File: src/rtl/restoring_divider_pkg.sv
// Shared definitions for the restoring divider: FSM state encoding and counter sizing.
package restoring_divider_pkg;

    typedef enum logic [1:0] {
        S_IDLE = 2'd0,
        S_CALC = 2'd1,
        S_FIN  = 2'd2
    } state_t;

    // Iteration counter width; one spare bit so WIDTH-1 always fits.
    function automatic int div_cnt_w(input int width);
        return $clog2(width) + 1;
    endfunction

endpackage

File: src/rtl/restoring_divider_subtractor.sv
// N-bit ripple-borrow subtractor (o = i1 - i2 - bin); port order mirrors the ripple-carry adder.
module ripple_borrow_subtractor #(
    parameter int N = 5
) (
    input  logic [N-1:0] i1,
    input  logic [N-1:0] i2,
    input  logic         bin,
    output logic [N-1:0] o,
    output logic         bout
);

    logic [N:0] w_borrow;

    assign w_borrow[0] = bin;

    generate
        for (genvar gi = 0; gi < N; gi++) begin : g_cell
            logic w_x;
            assign w_x             = i1[gi] ^ i2[gi];
            assign o[gi]           = w_x ^ w_borrow[gi];
            assign w_borrow[gi+1]  = (~i1[gi] & i2[gi]) | (~w_x & w_borrow[gi]);
        end
    endgenerate

    assign bout = w_borrow[N];

endmodule

File: src/rtl/restoring_divider.sv
// Multi-cycle unsigned restoring divider, one quotient bit per clock, start/done handshake.
module restoring_divider
    import restoring_divider_pkg::*;
#(
    parameter int WIDTH = 4
) (
    input  logic             clk,
    input  logic             rst_n,
    input  logic             start,
    input  logic [WIDTH-1:0] dividend,
    input  logic [WIDTH-1:0] divisor,
    output logic             busy,
    output logic             done,
    output logic [WIDTH-1:0] quotient,
    output logic [WIDTH-1:0] remainder,
    output logic             div_by_zero
);

    localparam int CW = div_cnt_w(WIDTH);
    localparam logic [CW-1:0] LAST_ITER = CW'(WIDTH - 1);

    state_t           r_state;
    logic [CW-1:0]    r_cnt;
    logic [WIDTH:0]   r_r;
    logic [WIDTH-1:0] r_q;
    logic [WIDTH-1:0] r_d;
    logic             r_dz;
    logic             r_busy;
    logic             r_done;
    logic [WIDTH-1:0] r_quot;
    logic [WIDTH-1:0] r_rem;
    logic             r_dbz;

    logic [WIDTH:0]   w_r_sh;
    logic [WIDTH:0]   w_t;
    logic             w_bout;
    logic             w_accept;

    // R gets the MSB of Q shifted in; R's top bit is always 0 after a restore.
    assign w_r_sh   = {r_r[WIDTH-1:0], r_q[WIDTH-1]};
    assign w_accept = start && ((r_state == S_IDLE) || (r_state == S_FIN));

    ripple_borrow_subtractor #(.N(WIDTH + 1)) u_sub (
        .i1   (w_r_sh),
        .i2   ({1'b0, r_d}),
        .bin  (1'b0),
        .o    (w_t),
        .bout (w_bout)
    );

    always_ff @(posedge clk or negedge rst_n) begin
        if (!rst_n) begin
            r_state <= S_IDLE;
            r_cnt   <= '0;
            r_r     <= '0;
            r_q     <= '0;
            r_d     <= '0;
            r_dz    <= 1'b0;
            r_busy  <= 1'b0;
            r_done  <= 1'b0;
            r_quot  <= '0;
            r_rem   <= '0;
            r_dbz   <= 1'b0;
        end else begin
            r_done <= (r_state == S_FIN);

            if (w_accept) begin
                r_d     <= divisor;
                r_q     <= dividend;
                r_r     <= '0;
                r_cnt   <= '0;
                r_dz    <= (divisor == '0);
                r_busy  <= (divisor != '0);
                r_state <= (divisor == '0) ? S_FIN : S_CALC;
                if (r_state == S_IDLE && divisor != '0) begin
                    r_dbz <= 1'b0;
                end
            end else begin
                case (r_state)
                    S_CALC: begin
                        r_r     <= w_bout ? w_r_sh : w_t;
                        r_q     <= {r_q[WIDTH-2:0], ~w_bout};
                        r_cnt   <= r_cnt + 1'b1;
                        if (r_cnt == LAST_ITER) begin
                            r_state <= S_FIN;
                        end
                    end
                    S_FIN: begin
                        r_state <= S_IDLE;
                        r_busy  <= 1'b0;
                    end
                    default: begin
                        r_state <= S_IDLE;
                        r_busy  <= 1'b0;
                    end
                endcase
            end

            // Results publish alongside done; a back-to-back accept reloads only the working regs.
            if (r_state == S_FIN) begin
                r_quot <= r_dz ? '1 : r_q;
                r_rem  <= r_dz ? r_q : r_r[WIDTH-1:0];
                r_dbz  <= r_dz;
            end
        end
    end

    assign busy        = r_busy;
    assign done        = r_done;
    assign quotient    = r_quot;
    assign remainder   = r_rem;
    assign div_by_zero = r_dbz;

endmodule

File: config.mk
export PLATFORM = asap7
export DESIGN_NAME = restoring_divider
export DESIGN_NICKNAME = d
export VERILOG_FILES = /design/src/rtl/restoring_divider_pkg.sv /design/src/rtl/restoring_divider_subtractor.sv /design/src/rtl/restoring_divider.sv
export SDC_FILE = /design/constraint.sdc
export NUM_CORES = 1
export LEC_CHECK = 0
export BUFFER_PORTS_ARGS = -buffer_cell BUFx4_ASAP7_75t_R
export CORE_MARGIN = 1
export CORE_UTILIZATION = 51
export CORNER = BC
export CTS_CLUSTER_SIZE = 24
export DETAILED_ROUTE_END_ITERATION = 6
export PLACE_DENSITY = 0.79
export SYNTH_ARGS = -nofsm -noshare
export SYNTH_HDL_FRONTEND = slang
export SYNTH_SLANG_ARGS = --single-unit
File: constraint.sdc
# times in ps, capacitances in fF
create_clock -name clk -period 220 [get_ports clk]
set_input_delay 11 -clock clk [delete_from_list [all_inputs] [get_ports clk]]
set_output_delay 11 -clock clk [all_outputs]
set_load 2 [all_outputs]
File: asap7_excerpts/config.mk
# Excerpt of asap7/config.mk
# A value set with ?= is a default, which the design's own settings replace.
export DONT_USE_CELLS          = *x1p*_ASAP7* *xp*_ASAP7*
export DONT_USE_CELLS          += SDF* ICG*
export MIN_ROUTING_LAYER       ?= M2
export MIN_CLK_ROUTING_LAYER   ?= M4
export MAX_ROUTING_LAYER       ?= M7
File: asap7_excerpts/tech.lef
# Excerpt of asap7/lef/asap7_tech_1x_201209.lef
LAYER M2
  TYPE ROUTING ;
  DIRECTION HORIZONTAL ;
  WIDTH 0.018 ;
  PITCH 0.045 0.036 ;
END M2
LAYER M3
  TYPE ROUTING ;
  DIRECTION VERTICAL ;
  PITCH 0.036 ;
  WIDTH 0.018 ;
END M3
LAYER M4
  TYPE ROUTING ;
  DIRECTION HORIZONTAL ;
  PITCH 0.048 ;
  WIDTH 0.024 ;
END M4
LAYER M5
  TYPE ROUTING ;
  DIRECTION VERTICAL ;
  PITCH 0.048 ;
  WIDTH 0.024 ;
END M5
LAYER M6
  TYPE ROUTING ;
  DIRECTION HORIZONTAL ;
  PITCH 0.064 ;
  WIDTH 0.032 ;
END M6
LAYER M7
  TYPE ROUTING ;
  DIRECTION VERTICAL ;
  PITCH 0.064 ;
  WIDTH 0.032 ;
  TYPE ROUTING ;
  DIRECTION VERTICAL ;
END M7
# Excerpt of asap7/lef/asap7sc7p5t_28_R_1x_220121a.lef
SITE asap7sc7p5t
  CLASS CORE ;
  SIZE 0.054 BY 0.270 ;
END asap7sc7p5t
File: asap7_excerpts/setRC.tcl
# Excerpt of asap7/setRC.tcl
# kohm/um and fF/um, for estimates until the routed wires are extracted.
set_layer_rc -layer M2 -resistance 4.62311E-02 -capacitance 1.84542E-01
set_layer_rc -layer M3 -resistance 3.63251E-02 -capacitance 1.53955E-01
set_layer_rc -layer M4 -resistance 2.03083E-02 -capacitance 1.89434E-01
set_layer_rc -layer M5 -resistance 1.93005E-02 -capacitance 1.71593E-01
set_layer_rc -layer M6 -resistance 1.18619E-02 -capacitance 1.76146E-01
set_layer_rc -layer M7 -resistance 1.25311E-02 -capacitance 1.47030E-01
set_wire_rc -signal -resistance 3.23151E-02 -capacitance 1.73323E-01
set_wire_rc -clock -resistance 5.13971E-02 -capacitance 1.44549E-01
File: asap7_excerpts/cells.lib
/* Excerpt of the cell library that the flow read, with its values unchanged. It holds, for a
   selection of cell families, the type with the most instances after synthesis of the first run. It
   also covers part of the worst setup path after layout of the first run. Some of that path's arcs
   have their delay table, with only the index points near the path's slews and loads. Where several
   tables fit an arc's edges, the slowest sets its delay; tables that set no delay on this path are
   left out. Further tables are examples, with their first few index points only. Units and nominal
   conditions, the same in each file, are given once. Everything else is left out. */
/* asap7/lib/NLDM/asap7sc7p5t_AO_RVT_FF_nldm_211120.lib.gz */
library (asap7sc7p5t_AO_RVT_FF_nldm_211120) {
  delay_model : table_lookup;
  capacitive_load_unit (1,ff);
  leakage_power_unit : "1pW";
  time_unit : "1ps";
  voltage_unit : "1V";
  input_threshold_pct_fall : 50;
  input_threshold_pct_rise : 50;
  nom_temperature : 0;
  nom_voltage : 0.77;
  output_threshold_pct_fall : 50;
  output_threshold_pct_rise : 50;
  slew_lower_threshold_pct_fall : 10;
  slew_lower_threshold_pct_rise : 10;
  slew_upper_threshold_pct_fall : 90;
  slew_upper_threshold_pct_rise : 90;
  operating_conditions (PVT_0P77V_0C) {
    process : 1;
    temperature : 0;
    voltage : 0.77;
  }
  lu_table_template (delay_template_7x7_x1) {
    variable_1 : input_net_transition;
    variable_2 : total_output_net_capacitance;
  }
  power_lut_template (power_template_7x7_x1) {
    variable_1 : input_transition_time;
    variable_2 : total_output_net_capacitance;
  }
  cell (AO21x1_ASAP7_75t_R) {
    area : 0.08748;
    leakage_power () {
      value : 82.0151;
    }
    pin (Y) {
      direction : output;
      function : "(A1 * A2) + (B)";
      internal_power () {
        related_pin : "B";
        when : "(!A1 * !A2)";
        rise_power (power_template_7x7_x1) {
          index_1 ("5, 10, 20");
          index_2 ("0.72, 1.44, 2.88");
          values ( \
            "0.124563, 0.130423, 0.135505", \
            "0.118582, 0.123404, 0.128664", \
            "0.11508, 0.119451, 0.125006" \
          );
        }
      }
    }
    pin (A1) {
      direction : input;
      capacitance : 0.620008;
    }
    pin (A2) {
      direction : input;
      capacitance : 0.634173;
    }
    pin (B) {
      direction : input;
      capacitance : 0.634463;
    }
  }
  cell (AO32x1_ASAP7_75t_R) {
    area : 0.11664;
    pin (Y) {
      direction : output;
      function : "(A1 * A2 * A3) + (B1 * B2)";
      timing () {
        related_pin : "A3";
        timing_sense : positive_unate;
        timing_type : combinational;
        when : "(A1 * A2 * !B1 * !B2)";
        cell_rise (delay_template_7x7_x1) {
          index_1 ("5, 10");
          index_2 ("0.72, 1.44");
          values ( \
            "17.1115, 19.6371", \
            "17.8374, 20.3667" \
          );
        }
      }
    }
    pin (A1) {
      direction : input;
      capacitance : 0.555933;
    }
    pin (A2) {
      direction : input;
      capacitance : 0.469737;
    }
    pin (A3) {
      direction : input;
      capacitance : 0.517448;
    }
    pin (B1) {
      direction : input;
      capacitance : 0.485909;
    }
    pin (B2) {
      direction : input;
      capacitance : 0.443089;
    }
  }
}
/* asap7/lib/NLDM/asap7sc7p5t_INVBUF_RVT_FF_nldm_220122.lib.gz */
library (asap7sc7p5t_INVBUF_RVT_FF_nldm_211120) {
  lu_table_template (delay_template_7x7_x1) {
    variable_1 : input_net_transition;
    variable_2 : total_output_net_capacitance;
  }
  cell (INVx1_ASAP7_75t_R) {
    area : 0.04374;
    leakage_power () {
      value : 32.6162;
    }
    pin (Y) {
      direction : output;
      function : "!A";
      timing () {
        related_pin : "A";
        timing_sense : negative_unate;
        timing_type : combinational;
        cell_fall (delay_template_7x7_x1) {
          index_1 ("10, 20, 40, 80");
          index_2 ("1.44, 2.88, 5.76");
          values ( \
            "7.93671, 11.3697, 17.9746", \
            "10.1602, 14.3589, 21.2492", \
            "13.0167, 18.6943, 27.2499", \
            "16.525, 24.021, 35.6269" \
          );
        }
      }
    }
    pin (A) {
      direction : input;
      capacitance : 0.683716;
    }
  }
}
/* asap7/lib/NLDM/asap7sc7p5t_SIMPLE_RVT_FF_nldm_211120.lib.gz */
library (asap7sc7p5t_SIMPLE_RVT_FF_nldm_250407) {
  lu_table_template (delay_template_7x7) {
    variable_1 : input_net_transition;
    variable_2 : total_output_net_capacitance;
  }
  cell (AND2x2_ASAP7_75t_R) {
    area : 0.08748;
    pin (Y) {
      direction : output;
      function : "(A * B)";
      timing () {
        related_pin : "A";
        timing_sense : positive_unate;
        timing_type : combinational;
        cell_fall (delay_template_7x7) {
          index_1 ("10, 20, 40");
          index_2 ("1.44, 2.88");
          values ( \
            "16.4898, 18.7461", \
            "19.8157, 22.0731", \
            "25.0816, 27.4386" \
          );
        }
      }
    }
    pin (A) {
      direction : input;
      capacitance : 0.565527;
    }
    pin (B) {
      direction : input;
      capacitance : 0.577011;
    }
  }
  cell (AND3x1_ASAP7_75t_R) {
    area : 0.08748;
    cell_leakage_power : 64.4823;
    leakage_power () {
      value : 64.4823;
    }
    pin (Y) {
      direction : output;
      function : "(A * B * C)";
    }
    pin (A) {
      direction : input;
      capacitance : 0.653322;
    }
    pin (B) {
      direction : input;
      capacitance : 0.612447;
    }
    pin (C) {
      direction : input;
      capacitance : 0.645417;
    }
  }
  cell (FAx1_ASAP7_75t_R) {
    area : 0.20412;
    pin (CON) {
      direction : output;
      function : "(!A * !B) + (!A * !CI) + (!B * !CI)";
      timing () {
        related_pin : "CI";
        timing_sense : negative_unate;
        timing_type : combinational;
        when : "(!A * B)";
        cell_rise (delay_template_7x7) {
          index_1 ("5, 10, 20, 40, 80");
          index_2 ("0.72, 1.44, 2.88, 5.76");
          values ( \
            "13.4748, 17.357, 24.9282, 39.8634", \
            "14.9002, 18.8075, 26.4331, 41.4159", \
            "17.9819, 21.8717, 29.5052, 44.5427", \
            "23.0376, 27.7676, 35.8551, 50.8996", \
            "29.8491, 36.0523, 46.5197, 63.7903" \
          );
        }
      }
    }
    pin (SN) {
      direction : output;
      function : "(A * B * !CI) + (A * !B * CI) + (!A * B * CI) + (!A * !B * !CI)";
    }
    pin (A) {
      direction : input;
      capacitance : 2.04328;
    }
    pin (B) {
      direction : input;
      capacitance : 2.24198;
    }
    pin (CI) {
      direction : input;
      capacitance : 1.65129;
    }
  }
  cell (XNOR2x2_ASAP7_75t_R) {
    area : 0.16038;
    pin (Y) {
      direction : output;
      function : "(A * B) + (!A * !B)";
      timing () {
        related_pin : "B";
        timing_sense : non_unate;
        timing_type : combinational;
        cell_rise (delay_template_7x7) {
          index_1 ("5, 10, 20");
          index_2 ("1.44, 2.88");
          values ( \
            "20.2804, 22.5535", \
            "21.748, 24.0141", \
            "24.3823, 26.647" \
          );
        }
      }
    }
    pin (A) {
      direction : input;
      capacitance : 1.08224;
    }
    pin (B) {
      direction : input;
      capacitance : 1.01434;
    }
  }
}
/* asap7/lib/NLDM/asap7sc7p5t_SEQ_RVT_FF_nldm_220123.lib */
library (asap7sc7p5t_SEQ_RVT_FF_nldm_220123) {
  lu_table_template (delay_template_7x7) {
    variable_1 : input_net_transition;
    variable_2 : total_output_net_capacitance;
  }
  power_lut_template (passive_power_template_7x1) {
    variable_1 : input_transition_time;
  }
  cell (DFFASRHQNx1_ASAP7_75t_R) {
    area : 0.37908;
    leakage_power () {
      value : 190.671;
    }
    pin (QN) {
      direction : output;
      function : "IQN";
      timing () {
        related_pin : "CLK";
        timing_sense : non_unate;
        timing_type : rising_edge;
        cell_rise (delay_template_7x7) {
          index_1 ("10, 20");
          index_2 ("0.72, 1.44");
          values ( \
            "38.459, 42.001", \
            "41.1668, 44.7092" \
          );
        }
      }
    }
    pin (CLK) {
      direction : input;
      capacitance : 0.503152;
      internal_power () {
        when : "(!D * !RESETN * !SETN * !QN)";
        rise_power (passive_power_template_7x1) {
          index_1 ("5, 10, 20");
          values ( \
            "0.3345, 0.32966, 0.324972" \
          );
        }
      }
    }
    pin (D) {
      direction : input;
      capacitance : 0.623429;
    }
    pin (RESETN) {
      direction : input;
      capacitance : 0.802909;
    }
    pin (SETN) {
      direction : input;
      capacitance : 1.16446;
    }
    ff (IQN,IQNN) {
      clear : "!SETN";
      clocked_on : "CLK";
      next_state : "!D";
      preset : "!RESETN";
    }
  }
}
**After elaboration in Yosys (flattened, before gate mapping)**

Cells that the tools add are included.

- Muxes and demuxes: 18
- Reductions and logical operators: 10
- Eq/ne operators: 5
- Add/sub/neg operators: 1
- Bitwise logic cells: 27

Operator list:

| kind | count |
|---|---|
| 4-bit 2-to-1 mux | 7 |
| 1-bit inverter | 9 |
| 1-bit AND | 8 |
| 2-bit 2-to-1 mux | 4 |
| 1-bit XOR | 7 |
| 3-bit 2-to-1 mux | 2 |
| 2-bit nonzero test | 3 |
| 1-bit 2-to-1 mux | 5 |
| 4-bit zero test | 1 |
| 4-bit nonzero test | 1 |
| 3-bit by 1-bit adder with 3-bit output, second input constant | 1 |
| 3-bit by 2-bit == test with 1-bit output, second input constant | 1 |
| 3-bit != test, second input constant | 1 |
| 1-bit OR | 3 |
| 2-bit by 1-bit == test with 1-bit output, second input constant | 1 |
| 2-bit == test, second input constant | 1 |
| 1-bit logical AND | 2 |
| 2-bit zero test | 1 |
| 2-bit != test, second input constant | 1 |
| 2-bit AND reduction | 1 |
| 1-bit logical OR | 1 |

- Output and inout bits: 11
- Register bits after elaboration: 29

**Longest topological paths before layout**

Gate-level depths: netlist of the first run.

- Depth after elaboration: 12
- Depth in mapped cells: 9

**Cells and area by module**

Synthesis of the first run repeated with hierarchy kept, for this count alone.

- Cells, all modules: 151
- Area total of the unflattened synthesis: 21.506 µm²

Modules (own cells, without submodules):

| module | area an instance (µm²) | instances | seq. area each (µm²) | cells each |
|---|---|---|---|---|
| restoring_divider | 19.756 | 1 | 10.993 | 136 |
| ripple_borrow_subtractor | 1.750 | 1 | 0.000 | 15 |

**Least setup slack after synthesis of the first run**

Ideal clock, no wire load.

- Path kind: register to register
- From: reg r_d[0]
- To: reg r_r[0]
- Setup slack: 1.5 ps
- Buffers on the path: 0
- Data required time: 205.1 ps
- Data arrival time: 203.6 ps
- Clock period less this slack: 218.5 ps
- Stages on the path, launching flop included: 10
- Cell sequence: DFFASRHQNx1 -> INVx1 -> AND2x2 -> FAx1 -> FAx1 -> FAx1 -> INVx1 -> AO21x1 -> XNOR2x2 -> AO32x1

- Word-level cells in the longest chain between the ends: 11

RTL lines:

| item | RTL line | text |
|---|---|---|
| from (decl) | restoring_divider.sv:26 | `logic [WIDTH-1:0] r_d;` |
| from (signal assigned) | restoring_divider.sv:68 | `r_d <= divisor;` |
| 1-bit AND (2 in series) | restoring_divider_subtractor.sv:21 | `assign w_borrow[gi+1] = (~i1[gi] & i2[gi]) \| (~w_x & w_borrow[gi]);` |
| 1-bit OR | restoring_divider_subtractor.sv:21 |  |
| 1-bit AND | restoring_divider_subtractor.sv:21 |  |
| 1-bit OR | restoring_divider_subtractor.sv:21 |  |
| 1-bit AND | restoring_divider_subtractor.sv:21 |  |
| 1-bit OR | restoring_divider_subtractor.sv:21 |  |
| 1-bit AND | restoring_divider_subtractor.sv:21 |  |
| 4-bit 2-to-1 mux (*) | restoring_divider.sv:81 | `r_r <= w_bout ? w_r_sh : w_t;` |
| 4-bit 2-to-1 mux (*) | restoring_divider.sv:79 | `case (r_state)` |
| 4-bit 2-to-1 mux (*) | restoring_divider.sv:67 | `if (w_accept) begin` |
| to (signal assigned) | restoring_divider.sv:81 |  |
| to (decl) | restoring_divider.sv:24 | `logic [WIDTH:0] r_r;` |

Mark *: on every way between the ends. The rest lies on a longest branch, timed or not. The select of a mux whose other input is x is not followed.
A chain may end at the register's enable or synchronous reset.

**Final worst setup path of the first run**

Ends and elaborated chain as after synthesis.

**Cells and area after synthesis of the first run, for the excerpt's cell types**

Instances and area:

| cell type | count | area of all instances (µm²) |
|---|---|---|
| DFFASRHQNx1 | 29 | 10.993 |
| INVx1 | 25 | 1.094 |
| AO21x1 | 15 | 1.312 |
| AND3x1 | 10 | 0.875 |
| AO32x1 | 7 | 0.816 |
| AND2x2 | 6 | 0.525 |
| FAx1 | 3 | 0.612 |
| XNOR2x2 | 1 | 0.160 |
| other types (16) | 43 | 4.389 |
| all cells | 139 | 20.776 |

**Worst setup path after layout of the first run, arc by arc**

Loads are pin plus wire capacitance. Wire resistance can move a delay away from a plain table lookup.

- Path kind: register to register
- Launch clock arrival: 35.5 ps

Arcs:

| cell type | timing arc | edges | wire delay to the input (ps) | input transition (ps) | output load (fF) | arc delay (ps) |
|---|---|---|---|---|---|---|
| DFFASRHQNx1 | CLK to QN | rise to rise | 0.0 | 19.2 | 1.40 | 44.3 |
| INVx1 | A to Y | rise to fall | 0.1 | 18.0 | 1.55 | 10.0 |
| AND2x2 | A to Y | fall to fall | 0.1 | 12.2 | 1.76 | 17.7 |
| FAx1 | CI to CON | fall to rise | 0.1 | 8.3 | 2.46 | 23.6 |
| FAx1 | A to CON | rise to fall | 0.4 | 44.2 | 1.70 | 22.2 |
| FAx1 | CI to CON | fall to rise | 0.1 | 30.0 | 0.83 | 21.2 |
| INVx1 | A to Y | rise to fall | 0.1 | 30.6 | 4.34 | 20.2 |
| AO21x1 | A2 to Y | fall to fall | 0.4 | 29.0 | 0.97 | 19.9 |
| XNOR2x2 | B to Y | fall to rise | 0.1 | 9.1 | 0.61 | 20.2 |
| AO32x1 | A3 to Y | rise to rise | 0.0 | 6.6 | 0.98 | 18.2 |

- Data arrival time: 254.4 ps
- Data required time: 242.6 ps
- Setup slack: -11.8 ps

==> results.py, run 1 <==
metrics = {
    "setup_path": {
        "r2r_cells": 9,
        "startpoint": "r_d[0]",
        "critical-path-slowest-cell": "DFFASRHQNx1",
        "slowest_delay_ps": 44,
        "r2r_setup_slack_ps": -12,
        "cp_max_fo": 5,
        "endpoint": "r_r[0]",
        "path_common_cell": "FAx1",
        "cp_top_family": "adder cells",
        "r2r-start": "r_d[0]",
        "worstSetupStartpointType": "register",
        "critPathArrivalTime_ps": 254,
        "cp.required_ps": 243,
        "critPathKind": "register to register",
        "critical_path_depth": 9,
        "r2r_end": "r_r[0]",
        "worstSetupEndpointType": "register",
        "crit_path_cell_trace": "INVx1 -> AND2x2 -> FAx1 -> FAx1 -> FAx1 -> INVx1 -> AO21x1 -> XNOR2x2 -> AO32x1",
        "crit_buf_inv": 2,
    },
    "place": {
        "io_buffer_count": 21,
        "place_hpwl_um": 280,
        "placed_area_sq_um": 25.6,
        "place_congestion": 0.501,
    },
    "routing": {
        "drt-m2-wl_um": 134,
        "route.detailed.drc": 0,
        "antenna_left": 0,
        "wire_per_inst_um": 1.47,
        "drtIter0Drc": 21,
        "wl_m3_um": 184,
        "drt-total-wl_um": 364,
        "vias": 1469,
        "avgViaCountPerCell": 5.95,
        "firstDrtPassIters": 2,
        "wl_m4_um": 37,
    },
    "die": {
        "die_h_um": 8.38,
        "die_area_sq_um": 70.3,
        "pin_count": 22,
        "core_area_sq_um": 39.2,
        "fp-row-count": 23,
        "start_util_pct": 53.0,
        "die_w_um": 8.38,
    },
    "synthesis": {
        "synthAdderAreaFrac_pct": 2.95,
        "synth_seq_cells": 29,
        "yosysWarnings": 1,
        "synthDistinctLibCells": 24,
        "netlist_area_sq_um": 20.8,
        "synth-simple-area-share_pct": 13.4,
        "seq_area_frac_synth_pct": 52.9,
        "postSynthCellCount": 139,
        "synthXorXnorAreaFrac_pct": 0.772,
        "synth-compound-area-share_pct": 21.9,
        "synth_comb_area_leader": "compound AO/OA/AOI/OAI gates",
        "syn_avg_cell_area_sq_um": 0.149,
    },
    "cts": {
        "clock-sinks": 29,
        "ctsLongestPathBuffers": 2,
        "htreeDepth": 2,
        "cts_root_buf": "BUFx2",
        "post_cts_resized": 0,
        "cts_buffers": 5,
        "clk_pin_slew_ps": 19,
        "clock_latency_ps": 36,
        "cts_tree": "built",
    },
    "status": {
        "status": "complete, but fails checks",
        "violations": "setup timing",
    },
    "sta": {
        "min_period_ps": 232,
        "period_share_pct": 105,
        "hold_viol_final": 0,
        "clock.fmax_mhz": 4310,
        "timing.slew.headroom_pct": 71.4,
        "finalSetupViolations": 5,
        "skew_ps": 2.38,
        "finalWorstSetupSlack_ps": -11.8,
        "finalMaxSlewViolations": 0,
        "fin_setup_tns_ps": -34.9,
        "rsz0062_at_grt": "true",
        "worstMarginPinSlew_ps": 91.4,
    },
    "final_layout": {
        "num_antenna_cells": 0,
        "area_growth_pct": 27.9,
        "fill_cells": 212,
        "final_nets": 215,
        "final_cell_mix": "DFFASRHQNx1 (29), TIEHIx1 (29), INVx1 (25)",
        "drive_gt1_share_pct": 28.9,
        "stdcell_area_sq_um": 26.6,
    },
    "global_route": {
        "grt_first_pass_wirelength_um": 639,
        "grt_max_degree": 30,
        "grtUsageTotal_pct": 7.28,
        "grt_overflow": 0,
        "grt_pass1_vias": 1377,
    },
    "worst_hold_path": {
        "min_path_type": "input pin to register",
    },
    "power_and_ir_drop": {
        "ir_drop_mv": 10.8,
        "powerDensity_nw_per_um2": 43200,
        "p_leak_nw": 12.2,
    },
    "run": {
        "max_cap_violations": 0,
    },
}
cell type report:
cell class              count  area, sq um  area share (%)
flip-flops and latches     29         11.0            41.4
well taps                  46         1.34            5.05
multi-input cells          78         8.11            30.5
tie cells                  29         1.27            4.77
clock buffers               7        0.612            2.31
inverters                  27         1.27            4.77
repair buffers             31         2.97            11.2
layer usage:
layer | vias up | track usage, % | share of wire, %
M1 | 548 | - | -
M2 | 828 | 15.8 | 37
M3 | 79 | 14.5 | 51
M4 | 14 | 3.42 | 10
M5 | 0 | 2.14 | 1.9
M6 | 0 | 0 | 0
M7 | - | 0 | 0
synthesized netlist by cell type:
master	n	area, sq um
TIEHIx1	1	0.0437
AND3x1	10	0.875
OR3x1	1	0.0875
AO21x2	4	0.408
NAND2x2	1	0.146
OA21x2	2	0.204
INVx2	1	0.0583
OA211x2	4	0.467
OAI21x1	4	0.467
BUFx2	3	0.219
BUFx6f	1	0.146
NOR2x1	3	0.262
INVx6	1	0.117
INVx1	25	1.09
AO32x1	7	0.816
AO21x1	15	1.31
OR4x1	1	0.102
FAx1	3	0.612
DFFASRHQNx1	29	11.0
OAI22x1	2	0.292
AOI21x1	5	0.583
XNOR2x2	1	0.160
NAND2x1	9	0.787
AND2x2	6	0.525
worst min path at each step:
stage / slack, ps / from / end / cells past startpoint
after floorplan: -6 / rst_n / busy / 0
after global placement: 21 / rst_n / remainder[0] / 1
after detailed placement: 22 / rst_n / quotient[3] / 1
after CTS: 2 / divisor[0] / r_d[0] / 3
after global routing: 0.8 / divisor[1] / r_d[1] / 3
final: 2 / divisor[1] / r_d[1] / 3
worst register-to-register path, stage by stage (launching register included):
cell and delay, ps:
DFFASRHQNx1 44, INVx1 10, AND2x2 18, FAx1 24, FAx1 23, FAx1 21, INVx1 20, AO21x1 20
XNOR2x2 20, AO32x1 18
registers in the layout, summed over array words and instances, names as in the netlist:
signal	flops
done	1
quotient	4
r_q	4
remainder	4
busy	1
r_state	2
r_dz	1
r_r	4
r_d	4
r_cnt	3
div_by_zero	1
cell families (layout without fill, tap and decap cells):
kind of cell,after synthesis,in the layout
flip-flops,29,29
buffers and inverters,31,65
adder cells (fa/ha/maj),3,3
AND/OR/NAND/NOR,31,31
XOR/XNOR,1,1
other,1,29
AO/OA/AOI/OAI,43,43
timing repair:
item	CTS	global route
endpoints found under the hold margin	30	0
setup endpoints to repair	5	5
setup buffers	1	1
hold buffers	3	0
pin swaps	6	1
through the flow:
stage,instances,total power (W),util (%),hold slack [ps],setup WS (ps)
3_3_place_gp,235,0.00100,65.1,21.4,0.832
4_1_cts,246,0.00114,67.5,1.81,-10.5
3_5_place_dp,235,0.00102,65.1,21.6,-7.10
5_1_grt,247,0.00119,67.7,0.779,-18.1
2_1_floorplan,167,0.000892,-,-5.90,1.49
6_report,247,0.00115,67.7,1.83,-11.8
power by group:
part           internal, W  switching [W]  leakage, nW  total (W)
Combinational     0.000309       0.000297         8.49   0.000605
Sequential        0.000327      0.0000943         3.33   0.000422
Clock            0.0000566      0.0000637        0.413   0.000120
Total             0.000692       0.000454         12.2    0.00115
(Power assumes the default switching activity.)
==> run 2: changes to the inputs <==
- CORE_UTILIZATION: 51 -> 52
- PLACE_DENSITY: 0.79 -> 0.8
- SYNTH_HIERARCHICAL: not set -> 1
- SYNTH_MINIMUM_KEEP_SIZE: not set -> 0
==> run 2 against run 1 <==
Compared with the run above: the run still ends with setup timing unresolved; combinational power down 3%; register-to-register slack worse by 51 ps; global-route usage down 0.062 points; first-iteration DRC count increased by 76%; cell count grew 6.1%; area after synthesis increased by 3.5%; highest routed layer unchanged.
==> results.py, run 2 <==
metrics = {
    "status": {
        "status": "complete, but fails checks",
        "violations": "setup timing",
    },
    "worst_hold_path": {
        "min_path_type": "input pin to register",
        "min_path_cells": 3,
        "min_from": "divisor[2]",
        "worstHoldEndpoint": "r_d[2]",
    },
    "global_route": {
        "grtUsageTotal_pct": 7.22,
        "grt_max_degree": 30,
        "grt_first_pass_wirelength_um": 633,
        "grt_pass1_vias": 1424,
        "grt_overflow": 0,
    },
    "sta": {
        "min_period_ps": 282,
        "fin_setup_tns_ps": -299,
        "finalMaxSlewViolations": 0,
        "rsz0062_at_grt": "true",
        "finalWorstSetupSlack_ps": -62.4,
        "finalSetupViolations": 5,
        "skew_ps": 2.84,
        "whs_ps": 2.17,
        "period_share_pct": 128,
        "clock.fmax_mhz": 3540,
        "worstMarginPinSlew_ps": 96.3,
        "timing.slew.headroom_pct": 69.9,
        "hold_viol_final": 0,
    },
    "cts": {
        "clock-sinks": 29,
        "cts_tree": "built",
        "clk_pin_slew_ps": 19,
        "clock_latency_ps": 36,
        "post_cts_resized": 0,
        "htreeDepth": 2,
        "cts_root_buf": "BUFx2",
        "cts_buffers": 5,
        "ctsLongestPathBuffers": 2,
    },
    "synthesis": {
        "synth.area.top_cells": "DFFASRHQNx1 (51%), AO21x1 (6.5%), INVx1 (5.7%)",
        "synth_ff_type": "DFFASRHQNx1",
        "postSynthCellCount": 151,
        "synthArstFlopShare_pct": 100,
        "netlist.area_leader.share_pct": 51.1,
        "yosysMostFrequentCell": "DFFASRHQNx1",
        "yosys.area.top_type": "DFFASRHQNx1",
        "yosysWarnings": 33,
        "syn_avg_cell_area_sq_um": 0.142,
        "synthDistinctLibCells": 24,
        "synth_seq_cells": 29,
        "ys_top_cells_by_count": "DFFASRHQNx1 (29), INVx1 (28), AO21x1 (16)",
        "netlist_area_sq_um": 21.5,
        "seq_area_frac_synth_pct": 51.1,
    },
    "routing": {
        "vias": 1462,
        "wire_per_inst_um": 1.41,
        "wl_m4_um": 44,
        "drt-total-wl_um": 370,
        "route.detailed.drc": 0,
        "drtIter0Drc": 37,
        "drt-m2-wl_um": 106,
        "wl_m3_um": 207,
        "antenna_left": 0,
        "avgViaCountPerCell": 5.58,
        "firstDrtPassIters": 4,
    },
    "final_layout": {
        "num_antenna_cells": 0,
        "final_cell_mix": "DFFASRHQNx1 (29), TIEHIx1 (29), INVx1 (27)",
        "fin_util_pct": 69.5,
        "drive_gt1_share_pct": 33.8,
        "final_nets": 231,
        "seqCellArea_sq_um": 11.0,
        "fill_cells": 221,
        "stdcell_area_sq_um": 27.5,
        "area_growth_pct": 27.9,
        "stdcell_count": 262,
        "multiInputGateArea_sq_um": 7.93,
    },
    "setup_path": {
        "r2r-start": "r_q[3]",
        "critPathArrivalTime_ps": 315,
        "critPathKind": "register to register",
        "crit_path_cell_trace": "INVx2 -> INVx3 -> FAx1 -> INVx3 -> FAx1 -> INVx3 -> FAx1 -> INVx3 -> FAx1 -> INVx3 -> FAx1 -> INVx3 -> OR2x2 -> OA211x2 -> AO21x1",
        "path_common_cell": "INVx3",
        "r2r_cells": 15,
        "cp.required_ps": 253,
        "cp_max_fo": 5,
        "r2r_end": "r_r[0]",
        "r2r_setup_slack_ps": -62,
        "worstSetupEndpointType": "register",
        "slowest_delay_ps": 47,
        "worstSetupStartpointType": "register",
        "critical-path-slowest-cell": "DFFASRHQNx1",
    },
    "power_and_ir_drop": {
        "ir_drop_mv": 10.9,
        "powerDensity_nw_per_um2": 40100,
        "p_leak_nw": 13.2,
    },
    "place": {
        "place_hpwl_um": 294,
        "io_buffer_count": 21,
        "place_congestion": 0.488,
        "placed_area_sq_um": 26.5,
        "dp.cells": 250,
    },
    "die": {
        "start_util_pct": 54.3,
        "die_h_um": 8.43,
        "die_area_sq_um": 71.1,
        "pin_count": 22,
        "die_w_um": 8.43,
        "fp-row-count": 23,
        "core_area_sq_um": 39.6,
    },
    "run": {
        "max_cap_violations": 0,
    },
}
## run 2: per-stage QoR
| stage | power (W) | worst slack, ps |
|---|---|---|
| floorplan | 0.000855 | -52.8 |
| global placement | 0.000966 | -54.0 |
| global route | 0.00114 | -71.1 |
| finish | 0.00110 | -62.4 |
| CTS | 0.00110 | -62.9 |
| detailed placement | 0.000979 | -59.6 |
## run 2: worst max-delay path by stage
stage / endpoint / cells past startpoint / slack, ps / from
final: r_r[0] / 15 / -62 / r_q[3]
after global routing: r_r[0] / 15 / -71 / r_q[3]
after CTS: r_r[0] / 15 / -63 / r_q[3]
after detailed placement: r_r[0] / 15 / -60 / r_q[3]
after global placement: r_r[0] / 15 / -54 / r_q[3]
after floorplan: r_r[0] / 15 / -53 / r_q[3]
## run 2: cell families after synthesis
logic type	after synthesis	share of synthesized area (%)
buf+inv	44	11.6
compound gates	40	19.2
simple gates	31	12.9
flops	29	51.1
fa+ha+maj	5	4.75
other cells	2	0.407
## run 2: final cells by class
| cell class | instances | share of cell area [%] |
|---|---|---|
| Clock buffer | 7 | 2.23 |
| Clock inverter | 1 | 0.265 |
| Sequential cell | 29 | 40.0 |
| Timing Repair Buffer | 32 | 11.1 |
| Multi-Input combinational cell | 76 | 28.8 |
| Tap cell | 46 | 4.88 |
| Inverter | 40 | 7.79 |
| Tie cell | 31 | 4.93 |
## run 2: layer usage
metal | up-vias | track usage (%) | share of wire, %
M6 | 0 | 0 | 0
M4 | 13 | 3.30 | 12
M2 | 791 | 13.7 | 29
M5 | 0 | 2.27 | 3.2
M7 | - | 0 | 0
M3 | 92 | 16.0 | 56
M1 | 566 | - | -
## run 2: report_power, final
group / switching, W / internal (W)
Sequential: 0.0000754 / 0.000314
Combinational: 0.000292 / 0.000294
Clock: 0.0000685 / 0.0000589
## run 2: critical path, delay by kind of cell (launching register included)
family / cells / cell delay, ps
buffers and inverters: 7 / 60
flip-flops: 1 / 47
adder cells (fa/ha/maj): 5 / 109
AO/OA/AOI/OAI: 2 / 43
AND/OR/NAND/NOR: 1 / 17
## run 2: repair_timing
action	CTS	global route
hold endpoints to repair	29	2
setup endpoints to repair	5	5
hold buffers	2	2
cloned	0	0
setup buffers	0	0
==> run 3: changes to the inputs <==
- CORE_MARGIN: 1 -> 1.2
- PLACE_DENSITY: 0.8 -> 0.77
==> run 3 against run 2 <==
Compared with the run above: the run still ends with setup timing unresolved; clock power decreased by 6%; sequential power about the same; non-clock buffer count unchanged; utilization decreased by 0.11 points; die area increased by 9.7%; setup slack improved by 0.19 ps.
==> results.py, run 3 (synthesis gave the netlist of run 2 again) <==
metrics = {
    "setup_path": {
        "worstSetupStartpointType": "register",
        "critical-path-slowest-cell": "DFFASRHQNx1",
        "cp_max_fo": 5,
        "worstSetupEndpointType": "register",
        "critPathArrivalTime_ps": 317,
        "r2r_cells": 15,
        "path_common_cell": "INVx3",
        "cp.required_ps": 255,
        "slowest_delay_ps": 48,
        "r2r_end": "r_r[0]",
        "critPathKind": "register to register",
        "r2r_setup_slack_ps": -62,
        "r2r-start": "r_q[3]",
        "crit_path_cell_trace": "INVx2 -> INVx3 -> FAx1 -> INVx3 -> FAx1 -> INVx3 -> FAx1 -> INVx3 -> FAx1 -> INVx3 -> FAx1 -> INVx3 -> OR2x2 -> OA211x2 -> AO21x1",
    },
    "final_layout": {
        "num_antenna_cells": 0,
        "drive_gt1_share_pct": 34.0,
        "fill_cells": 222,
        "area_growth_pct": 27.7,
        "final_cell_mix": "DFFASRHQNx1 (29), TIEHIx1 (29), INVx1 (26)",
        "final_nets": 231,
        "stdcell_count": 261,
        "stdcell_area_sq_um": 27.5,
    },
    "sta": {
        "period_share_pct": 128,
        "worstMarginPinSlew_ps": 97.4,
        "fin_setup_tns_ps": -290,
        "whs_ps": 2.73,
        "min_period_ps": 282,
        "rsz0062_at_grt": "true",
        "finalMaxSlewViolations": 0,
        "finalSetupViolations": 5,
        "hold_viol_final": 0,
        "finalWorstSetupSlack_ps": -62.2,
        "timing.slew.headroom_pct": 69.6,
        "clock.fmax_mhz": 3540,
        "skew_ps": 3.28,
    },
    "cts": {
        "cts_buffers": 5,
        "cts_root_buf": "BUFx2",
        "clock_latency_ps": 36,
        "ctsLongestPathBuffers": 2,
        "cts_tree": "built",
        "htreeDepth": 2,
        "clk_pin_slew_ps": 20,
        "clock-sinks": 29,
    },
    "routing": {
        "avgViaCountPerCell": 5.61,
        "route.detailed.drc": 0,
        "firstDrtPassIters": 2,
        "antenna_left": 0,
        "wire_per_inst_um": 1.42,
        "drt-total-wl_um": 370,
        "vias": 1465,
        "drtIter0Drc": 15,
    },
    "die": {
        "pin_count": 22,
        "die_area_sq_um": 78.0,
        "die_h_um": 8.83,
        "start_util_pct": 54.3,
        "die_w_um": 8.83,
        "fp-row-count": 23,
        "core_area_sq_um": 39.6,
    },
    "worst_hold_path": {
        "min_from": "dividend[3]",
        "min_path_type": "input pin to register",
        "min_path_cells": 3,
        "worstHoldEndpoint": "r_q[3]",
    },
    "status": {
        "violations": "setup timing",
        "status": "complete, but fails checks",
    },
    "place": {
        "dp_slack_ps": -62.2,
        "dp.cells": 249,
        "place_congestion": 0.507,
        "placed_area_sq_um": 26.4,
        "io_buffer_count": 21,
        "place_hpwl_um": 284,
    },
    "global_route": {
        "grt_overflow": 0,
        "grt_max_degree": 30,
        "grt_first_pass_wirelength_um": 650,
        "grt_pass1_vias": 1465,
        "grtUsageTotal_pct": 6.52,
    },
    "power_and_ir_drop": {
        "powerDensity_nw_per_um2": 40100,
        "ir_drop_mv": 10.2,
        "p_leak_nw": 13.2,
    },
    "run": {
        "max_cap_violations": 0,
    },
}
==> run 3: where the power goes <==
| part | switching (W) | total, W | internal [W] |
|---|---|---|---|
| logic | 0.000294 | 0.000591 | 0.000298 |
| clock network | 0.0000635 | 0.000120 | 0.0000566 |
| registers | 0.0000751 | 0.000389 | 0.000314 |
==> run 3: what timing repair did <==
| item | in CTS | in global routing |
|---|---|---|
| hold buffers | 2 | 1 |
| setup endpoints to repair | 5 | 5 |
| resized for setup | 1 | 0 |
| endpoints found under the hold margin | 29 | 1 |
| setup buffers | 1 | 1 |
| gates cloned | 0 | 0 |
==> run 3: how the worst max path moves through the flow <==
stage / depth (start not counted) / slack (ps) / endpoint / from
5_1_grt: 15 / -74 / r_r[0] / r_q[3]
3_5_place_dp: 15 / -62 / r_r[0] / r_q[3]
2_1_floorplan: 15 / -53 / r_r[0] / r_q[3]
4_1_cts: 15 / -62 / r_r[0] / r_q[3]
6_report: 15 / -62 / r_r[0] / r_q[3]
3_3_place_gp: 15 / -57 / r_r[0] / r_q[3]
==> run 3: cell type report <==
cell class,instances,area (sq um),area share (%)
clock buffer,7,0.612,2.23
inverter,40,2.16,7.86
multi-input combinational,76,7.93,28.9
sequential,29,11.0,40.0
tap,46,1.34,4.89
tie,31,1.36,4.94
timing repair buffer,32,3.06,11.2
==> run 3: layer usage <==
layer	share of wire [%]	track usage (%)	wire, um	up-vias
M1	-	-	-	565
M4	7.3	2.59	27	14
M5	2.7	1.88	10	0
M2	35	13.4	131	806
M3	54	13.8	200	80
M7	0	0	0	-
M6	0	0	0	0
==> run 3: stage by stage <==
stage	utilization, %	total power, W
after global routing	69.4	0.00115
final	69.4	0.00110
after floorplan	-	0.000855
after CTS	69.0	0.00110
after detailed placement	66.8	0.000974
after global placement	66.8	0.000961
==> run 3: worst max-delay path, delay by kind of cell, from the launching register on <==
kind	cells	cell delay [ps]
simple gates	1	18
compound gates	2	42
flops	1	48
fa+ha+maj	5	109
buf+inv	7	62
